**src/rtl/mem_stage.sv**
```systemverilog
// Memory-access stage: drives EX/MEM loads/stores onto a req/ack data port, stalls upstream
// while an access is outstanding, resolves JEQ. Optional abort timer: `define MEM_STAGE_TIMEOUT_EN.
module mem_stage #(
  parameter logic [7:0] TIMEOUT = 8'd15
) (
  input  logic        Clk,
  input  logic        Reset,
  input  logic [4:0]  ControlsIn,
  input  logic [15:0] ResultIn,
  input  logic        ZeroIn,
  input  logic [15:0] DataIn,
  input  logic [15:0] MemAddrIn,
  input  logic [15:0] JEQAddrIn,
  input  logic [2:0]  Reg1In,
  output logic        MemReq,
  output logic        MemWe,
  output logic [15:0] MemAddr,
  output logic [15:0] MemWData,
  input  logic [15:0] MemRData,
  input  logic        MemAck,
  output logic        Stall,
  output logic        BranchTaken,
  output logic [15:0] BranchTarget,
  output logic        WbRegWrite,
  output logic        WbMemToReg,
  output logic [15:0] WbResult,
  output logic [15:0] WbMemData,
  output logic [2:0]  WbReg,
  output logic        MemErr
);

  typedef enum logic [1:0] {IDLE = 2'd0, ACCESS = 2'd1, DONE = 2'd2} state_t;

  state_t      state_q, state_d;
  logic [15:0] load_q, load_d;

  logic reg_write, mem_to_reg, mem_read, mem_write, jeq;
  logic access, ack_ok, timeout;

  assign {reg_write, mem_to_reg, mem_read, mem_write, jeq} = ControlsIn;
  assign access = mem_read | mem_write;

  // Request is live in IDLE (issue cycle) and ACCESS; DONE is the guaranteed low cycle.
  assign MemReq = ~Reset & access & (state_q != DONE);
  assign Stall  = ~Reset & access & (state_q != DONE);
  assign ack_ok = MemReq & MemAck;

  assign MemWe        = mem_write & ~mem_read;
  assign MemAddr      = MemAddrIn;
  assign MemWData     = DataIn;
  assign BranchTaken  = jeq & ZeroIn;
  assign BranchTarget = JEQAddrIn;
  assign WbRegWrite   = reg_write & ~Stall;
  assign WbMemToReg   = mem_to_reg;
  assign WbResult     = ResultIn;
  assign WbMemData    = load_q;
  assign WbReg        = Reg1In;

`ifdef MEM_STAGE_TIMEOUT_EN
  logic [7:0] cnt_q, cnt_d, cnt_inc;
  logic       err_q, err_d;

  // Counter is held at zero outside ACCESS, so it restarts on every entry.
  assign cnt_inc = cnt_q + 8'd1;
  assign cnt_d   = (state_q == ACCESS) ? cnt_inc : 8'd0;
  assign timeout = (state_q == ACCESS) & ~ack_ok & ~Reset & (cnt_inc == TIMEOUT);
  assign err_d   = err_q | timeout;
  assign MemErr  = err_q;

  always_ff @(posedge Clk) begin
    if (Reset) begin
      cnt_q <= 8'd0;
      err_q <= 1'b0;
    end else begin
      cnt_q <= cnt_d;
      err_q <= err_d;
    end
  end
`else
  logic unused_timeout;
  assign unused_timeout = ^TIMEOUT;
  assign timeout        = 1'b0;
  assign MemErr         = 1'b0;
`endif

  always_comb begin
    state_d = state_q;
    load_d  = load_q;
    case (state_q)
      IDLE:    if (MemReq) state_d = ack_ok ? DONE : ACCESS;
      ACCESS:  if (ack_ok | timeout) state_d = DONE;
      DONE:    state_d = IDLE;
      default: state_d = IDLE;
    endcase
    // An aborted read returns all-ones; writes never touch the load register.
    if (ack_ok & mem_read)
      load_d = MemRData;
    else if (timeout & mem_read)
      load_d = 16'hFFFF;
  end

  always_ff @(posedge Clk) begin
    if (Reset) begin
      state_q <= IDLE;
      load_q  <= 16'h0000;
    end else begin
      state_q <= state_d;
      load_q  <= load_d;
    end
  end

endmodule

```
**config.mk**
```make
export PLATFORM = asap7
export DESIGN_NAME = mem_stage
export DESIGN_NICKNAME = d
export VERILOG_FILES = /design/src/rtl/mem_stage.sv
export SDC_FILE = /design/constraint.sdc
export NUM_CORES = 1
export LEC_CHECK = 0
export BUFFER_PORTS_ARGS = -buffer_cell BUFx2_ASAP7_75t_R
export CORE_MARGIN = 2.5
export CORE_UTILIZATION = 36
export CORNER = BC
export CTS_CLUSTER_SIZE = 28
export DETAILED_ROUTE_END_ITERATION = 16
export PLACE_DENSITY_LB_ADDON = 0.05
export SETUP_SLACK_MARGIN = 40.0
export SLEW_MARGIN = 20
export SYNTH_ARGS = -nofsm -noshare
export SYNTH_HDL_FRONTEND = slang
export SYNTH_SLANG_ARGS = --single-unit
```
**constraint.sdc**
```tcl
# times in ps, capacitances in fF
create_clock -name Clk -period 240 [get_ports Clk]
set_clock_uncertainty 5 [all_clocks]
set_input_delay 12 -clock Clk [delete_from_list [all_inputs] [get_ports Clk]]
set_output_delay 12 -clock Clk [all_outputs]
set_load 3 [all_outputs]
```
# Word level (Yosys, flattened, before mapping)
# Index checks and enable logic that the tools add are counted.
[totals]
ff_bits = 18
in_bits = 92
elab_cells = 24
[op_classes]
n_eq_ne = 4
mux = 5
n_bitwise = 11
reduce_logical = 2
[op_table]
columns = ["cell", "count"]
rows = [
  ["$mux 16", 1],
  ["$and 1x1->1", 7],
  ["$mux 2", 3],
  ["$ne 2x2->1 const B", 3],
  ["$pmux 2 s2", 1],
  ["$not 1->1", 3],
  ["$eq 2x1->1 const B", 1],
  ["$logic_not 2->1", 1],
  ["$reduce_and 2->1", 1],
  ["$or 1x1->1", 1],
]

# Depth between registers and ports, before layout
# Gate-level depths: netlist (run 1).
[logic_depth]
depth_word = 7
ltp_mapped = 7
depth_no_buf = 4

# Worst setup path after synthesis (run 1)
# OpenSTA, ideal clock, no wires.
[synth_timing]
kind = "reg-to-reg"
start = "register state_q[0]"
end = "register load_q[15] (netlist: WbMemData[15])"
setup_time_ps = 15.0
arrival_ps = 120.1
setup_slack_ps = 99.9
path_stages_with_launch = 7
synth_period_minus_slack_ps = 140.1
cell_sequence = "DFFHQNx1 INVx1 OA211x2 BUFx6f BUFx12f NOR3x1 AO21x2"
[synth_between]
elab_chain_cells = 4
[synth_rtl]
columns = ["element", "line", "text"]
rows = [
  ["start: declaration", "34", "state_t state_q, state_d;"],
  ["start signal: assignment", "107", "state_q <= state_d;"],
  ["$ne 2x2->1", "44", "assign MemReq = ~Reset & access & (state_q != DONE);"],
  ["$and 1x1->1", "44", ""],
  ["$and 1x1->1", "46", "assign ack_ok = MemReq & MemAck;"],
  ["$and 1x1->1", "96", "if (ack_ok & mem_read)"],
  ["end signal: assignment", "108", "load_q <= load_d;"],
  ["end: declaration", "35", "logic [15:0] load_q, load_d;"],
]
# Every way passes these cells.
# A chain may end at the register's enable or synchronous reset.

# Worst setup path after layout (run 1)
[layout_timing]
start = "register state_q[0]"
end = "register load_q[1] (netlist: WbMemData[1])"
# The elaborated chain is that of the path after synthesis.

==> results of run 1 <==
-- power by group through the flow --
stage	logic, W	registers [W]	clock network [W]
after global placement	0.0000501	0.000131	0
after CTS	0.0000623	0.000126	0.0000666
final	0.0000612	0.000126	0.0000646
after detailed placement	0.0000503	0.000131	0
after floorplan	0.0000816	0.000130	0
after global routing	0.0000650	0.000127	0.0000696
-- tightest hold or removal path, cell delays in order --
cell	delay [ps]
BUFx2	12
INVx3	5
AND2x2	13
AND3x1	12
-- layout make-up --
type                       instances  share of cell area (%)
multi-input combinational         43                    27.5
timing repair buffer              79                    30.4
clock buffer                       4                    1.77
tie                                1                   0.230
inverter                          20                    4.76
sequential                        18                    27.6
tap                               50                    7.68
-- cells in the final DEF (no fill, tap or decap), drive strengths merged --
cell type	instances
INV	20
NOR3	16
NAND2	1
DFFHQN	18
NOR2	1
AND3	1
BUF	83
OR2	1
TIELO	1
OA211	3
AND2	4
AO21	16
-- logic make-up after synthesis --
kind of cell,count (synthesis)
simple gates,24
buf+inv,97
flops,18
compound gates,19
other cells,1
-- per-layer routing --
layer / global-route usage, % / vias to the layer above / routed length (um)
M3: 3.88 / 74 / 109
M4: 3.19 / 105 / 76
M6: 2.09 / 0 / 19
M7: 0 / - / 0
M1: - / 428 / -
M5: 2.37 / 44 / 63
M2: 5.48 / 452 / 132
-- state kept, by name, summed over array words and instances (netlist names) --
register   flops
state_q        2
WbMemData     16
-- path summary, 6_finish.rpt --
| check | end | slack (ps) | depth (start not counted) |
|---|---|---|---|
| worst max-delay path | WbMemData[1] | 64 | 4 |
| worst min-delay path | state_q[1] | 2 | 4 |
| worst max register to register | WbMemData[1] | 64 | 4 |
| worst min register to register | WbMemData[14] | 44 | 2 |
-- stage by stage --
step	power (W)	utilization, %	area (um2)	worst slack [ps]	cells
after detailed placement	0.000181	34.7	16.2	61.6	177
after global routing	0.000261	40.7	19.0	56.3	215
after CTS	0.000255	40.7	19.0	66.9	215
after global placement	0.000181	34.7	16.2	64.7	177
after floorplan	0.000212	-	17.6	99.9	159
final	0.000252	40.7	19.0	63.5	215
-- repair_timing --
item                       CTS  global route
hold buffers                34             0
setup buffers                0             0
setup endpoints to repair    0             0
hold endpoints to repair    17             0
==> qor.csv, run 1 <==
metric,value,unit
multi_input_comb_area,5.22,um2
slew_headroom,63.5,%
viasPerCell,5.13,
cts_buffers,3,
clockBufferDepth,2,
crit_path_start_kind,flop,
path_clk_slew,24,ps
htree_levels,1,
tritoncts,built,
fin_crit,176,ps
synth_area_leader_cell,DFFHQNx1,
start_util,37.8,%
slowest_delay,65,ps
num_rows,25,
netlist_area,17.6,um2
cp-end-kind,flop,
worstSetupPathType,reg2reg,
finalCritPeriodShare,73.5,%
synth.avg_cell_area,0.111,um2
critPathMaxFanout,32,
synth_fa_ha_area_share,0,%
synth_commonest_cells,"BUFx2 (71), INVx1 (19), DFFHQNx1 (18)",
grt_util_all_layers,3.16,%
ff_latch_area,5.25,um2
r2r_start,state_q[0],
swShare,28.1,%
diodes,0,
hold_viol,0,
outcome,"finished, final reports clean",
port-buffer-count,44,
grt_max_degree,33,
p_comb_share,24.3,%
drive_above_1_share,64.2,%
synth_compound_area_share,11.1,%
nFillCells,262,
synth-simple-area-share,18.5,%
p_per_area,13300,nW/um2
path_cells,"INVx1, OA211x2, NOR3x1, AO21x2",
antenna_left,0,
crit_buf_inv,1,
power.net_switching,0.0000707,W
synth_cell_types,17,
cts-root-buf,BUFx2,
async_reset_ff_share,0,%
synth_top_area_share,29.8,%
rsz0062_at_grt,no,
fp.dieW,12,um
synth_comb_area_leader,buffers and inverters,
fin_setup_tns,0,ps
intPower,0.000181,W
grt_pass1_vias,1115,
pwr-share-seq,50.1,%
yosysMostFrequentCell,BUFx2,
ys_seq_elements,18,
drc,0,
drt_iter0_markers,23,
holdWs,2.42,ps
required,269,ps
dp_hpwl,320,um
cpMaxStageDelayCell,OA211x2,
ys_seq_area_share,29.8,%
worstHoldPathType,in2reg,
die_h,12,um
netlist_instances,159,
hp-start,Reset,
vdd_drop_max,1940,uV
slew_viol_final,0,
crit_family,compound AO/OA/AOI/OAI gates,
critPathLaunch,state_q[0],
cellLeakagePower,10.4,nW
core-area,46.7,um2
worst_pin_slew,117,ps
grt_overflow,0,
dieArea,144,um2
syn_nets,251,
dr.pass1.iters,2,
drv_cap,0,
insertion_delay,33,ps
syn2layout_area_growth,7.60,%
pwr-share-clk,25.6,%
setup_violations,0,
ys_warn_count,1,
routed_wl,401,um
via_count,1103,
grt_pass1_wl,582,um
synth_ff_type,DFFHQNx1,
place.gp.congestion,0.483,
fin_nets,258,
cts.sinks,18,
crit_arrival,206,ps
cts-resized-gates,0,
synth-xor-area-share,0,%
wl_per_cell,1.87,um
synthTopCellsByArea,"DFFHQNx1 (30%), BUFx2 (29%), NOR3x1 (15%), AO21x2 (8.1%), INVx1 (4.7%)",
fmax,5670,MHz
ios,182,
Power figures use the tool's default switching activity.
==> run 2, diff against run 1 <==
--- a/config.mk
+++ b/config.mk
@@ -7,7 +7,7 @@
 export LEC_CHECK = 0
 export BUFFER_PORTS_ARGS = -buffer_cell BUFx2_ASAP7_75t_R
 export CORE_MARGIN = 2.5
-export CORE_UTILIZATION = 36
+export CORE_UTILIZATION = 31
 export CORNER = BC
 export CTS_CLUSTER_SIZE = 28
 export DETAILED_ROUTE_END_ITERATION = 16
==> constraint.sdc (replaced) <==
# times in ps, capacitances in fF
create_clock -name Clk -period 150 [get_ports Clk]
set_clock_uncertainty 5 [all_clocks]
set_input_delay 7.5 -clock Clk [delete_from_list [all_inputs] [get_ports Clk]]
set_output_delay 7.5 -clock Clk [all_outputs]
set_load 3 [all_outputs]
==> run 2 against run 1 <==
  * Hold slack improved by 0.18 ps
  * Register-to-register slack worse by 55 ps
  * Cell area up 16%
  * Critical endpoint is now WbRegWrite
  * Highest routed layer unchanged
==> qor.csv, run 2 (synthesis results as in run 1) <==
metric,value,unit,change
outcome,"finished, final reports clean",,
insertion_delay,33,ps,about the same
worstSetupPathType,reg2out,,
wl_m3,138,um,+27%
p_per_area,19700,nW/um2,+49%
final_common_cell,BUFx2,,
required,138,ps,-132 ps
worst_pin_slew,60.8,ps,-55.9 ps
fin_cells,245,,+14%
fin_nets,284,,+10%
slew_viol_final,0,,unchanged
fp.dieW,12.5,um,+4.5%
fin_crit,147,ps,
port-buffer-count,44,,unchanged
core-area,54.3,um2,+16%
fmax,6800,MHz,
htree_levels,1,,unchanged
ff_latch_area,5.25,um2,unchanged
critPathMaxFanout,4,,-88%
cts.sinks,18,,unchanged
slowest_delay,39,ps,-26 ps
path_clk_slew,24,ps,about the same
swShare,27.3,%,-0.76 points
placed_cell_area,16.8,um2,+4.0%
dr_wl_m4,88,um,+16%
grt_pass1_wl,709,um,+22%
p_comb_share,30.2,%,+5.9 points
hold_viol,0,,unchanged
layout_common_cells,"BUFx2 (67), BUFx3 (35), INVx1 (19)",,
pwr-share-clk,23.7,%,-1.9 points
routed_wl,471,um,+17%
drc,0,,unchanged
viasPerCell,5.11,,-0.47%
wl_m2,138,um,+4.5%
intPower,0.000314,W,+73%
via_count,1251,,+13%
place.gp.congestion,0.504,,+4.4%
diodes,0,,unchanged
cpMaxStageDelayCell,DFFHQNx1,,
grt_util_all_layers,3.59,%,+0.42 points
cts_buffers,3,,unchanged
holdWs,2.59,ps,+0.175 ps
largest_register_ffs,16,,unchanged
num_rows,27,,+8.0%
ios,182,,unchanged
drive_above_1_share,69.1,%,+4.9 points
grt_overflow,0,,unchanged
drt_iter0_markers,28,,+22%
crit_arrival,135,ps,-71 ps
worstHoldPathType,in2reg,,
vdd_drop_max,3070,uV,+58%
dieArea,157,um2,+9.3%
start_util,32.5,%,-5.3 points
finalCritPeriodShare,98.0,%,
grt_pass1_vias,1253,,+12%
pwr-share-seq,46.1,%,-4.0 points
antenna_left,0,,unchanged
clockBufferDepth,2,,unchanged
cellLeakagePower,14.1,nW,+36%
power.net_switching,0.000118,W,+67%
dr.pass1.iters,2,,unchanged
multi_input_comb_area,5.22,um2,unchanged
wl_per_cell,1.92,um,+3.1%
die_h,12.5,um,+4.5%
cp-end-kind,output pin,,
cts-root-buf,BUFx2,,
setup_violations,0,,unchanged
grt_max_degree,17,,-48%
rsz0062_at_grt,yes,,
syn2layout_area_growth,24.3,%,
dp.cells,185,,+4.5%
path_cells,"INVx1, OA211x2, NOR2x1, BUFx3",,
dp_hpwl,381,um,+19%
design_area,21.9,um2,+16%
crit_path_start_kind,flop,,
tritoncts,built,,
drv_cap,0,,unchanged
nFillCells,304,,+16%
slew_headroom,81.0,%,+17 points
run 2: power groups by stage:
| stage | registers, W | logic, W | clock network, W |
|---|---|---|---|
| after global routing | 0.000200 | 0.000137 | 0.000113 |
| after global placement | 0.000209 | 0.0000864 | 0 |
| after floorplan | 0.000208 | 0.000133 | 0 |
| after detailed placement | 0.000209 | 0.0000863 | 0 |
| after CTS | 0.000199 | 0.000131 | 0.000108 |
| final | 0.000199 | 0.000131 | 0.000102 |
run 2: path summary, 6_finish.rpt:
path | startpoint | endpoint | slack (ps) | cells past startpoint
setup reg to reg | state_q[0] | WbMemData[8] | 9 | 5
hold / removal | MemRData[14] | WbMemData[14] | 3 | 4
hold reg to reg | state_q[0] | state_q[0] | 50 | 2
setup / recovery | state_q[0] | WbRegWrite | 3 | 4
run 2: timing repair:
item / CTS / global route
pin swaps: 2 / 3
cloned: 2 / 0
setup endpoints to repair: 36 / 37
hold buffers: 35 / 0
setup buffers: 18 / 1
hold endpoints to repair: 18 / 0
resized for setup: 21 / 0
run 2: critical path, delay by kind of cell, from the launching register on:
kind | cells | cell delay [ps]
flops | 1 | 39
compound gates | 1 | 28
buf+inv | 2 | 25
simple gates | 1 | 9
run 2: area by class of cell:
| class | count | share of cell area [%] |
|---|---|---|
| repair buffers | 105 | 39.2 |
| flip-flops and latches | 18 | 23.9 |
| well taps | 54 | 7.18 |
| inverters | 20 | 4.12 |
| clock buffers | 4 | 1.53 |
| tie cells | 1 | 0.199 |
| multi-input cells | 43 | 23.8 |
run 2: routing by layer:
layer,vias to the layer above,track usage (%),share of wire (%)
M7,-,0,0
M6,0,0.612,1.3
M5,20,4.63,21
M4,143,3.28,19
M3,78,4.83,29
M2,530,5.33,29
M1,480,-,-
run 2: per-stage QoR:
| step | utilization, % | total power, W | setup slack (ps) | setup TNS (ps) |
|---|---|---|---|---|
| 5_1_grt | 40.4 | 0.000450 | -1.81 | -1.81 |
| 3_5_place_dp | 30.9 | 0.000295 | 7.29 | 0 |
| 3_3_place_gp | 30.9 | 0.000296 | 9.06 | 0 |
| 4_1_cts | 40.2 | 0.000439 | 1.29 | 0 |
| 6_report | 40.4 | 0.000432 | 2.97 | 0 |
| 2_1_floorplan | - | 0.000342 | 11.9 | 0 |
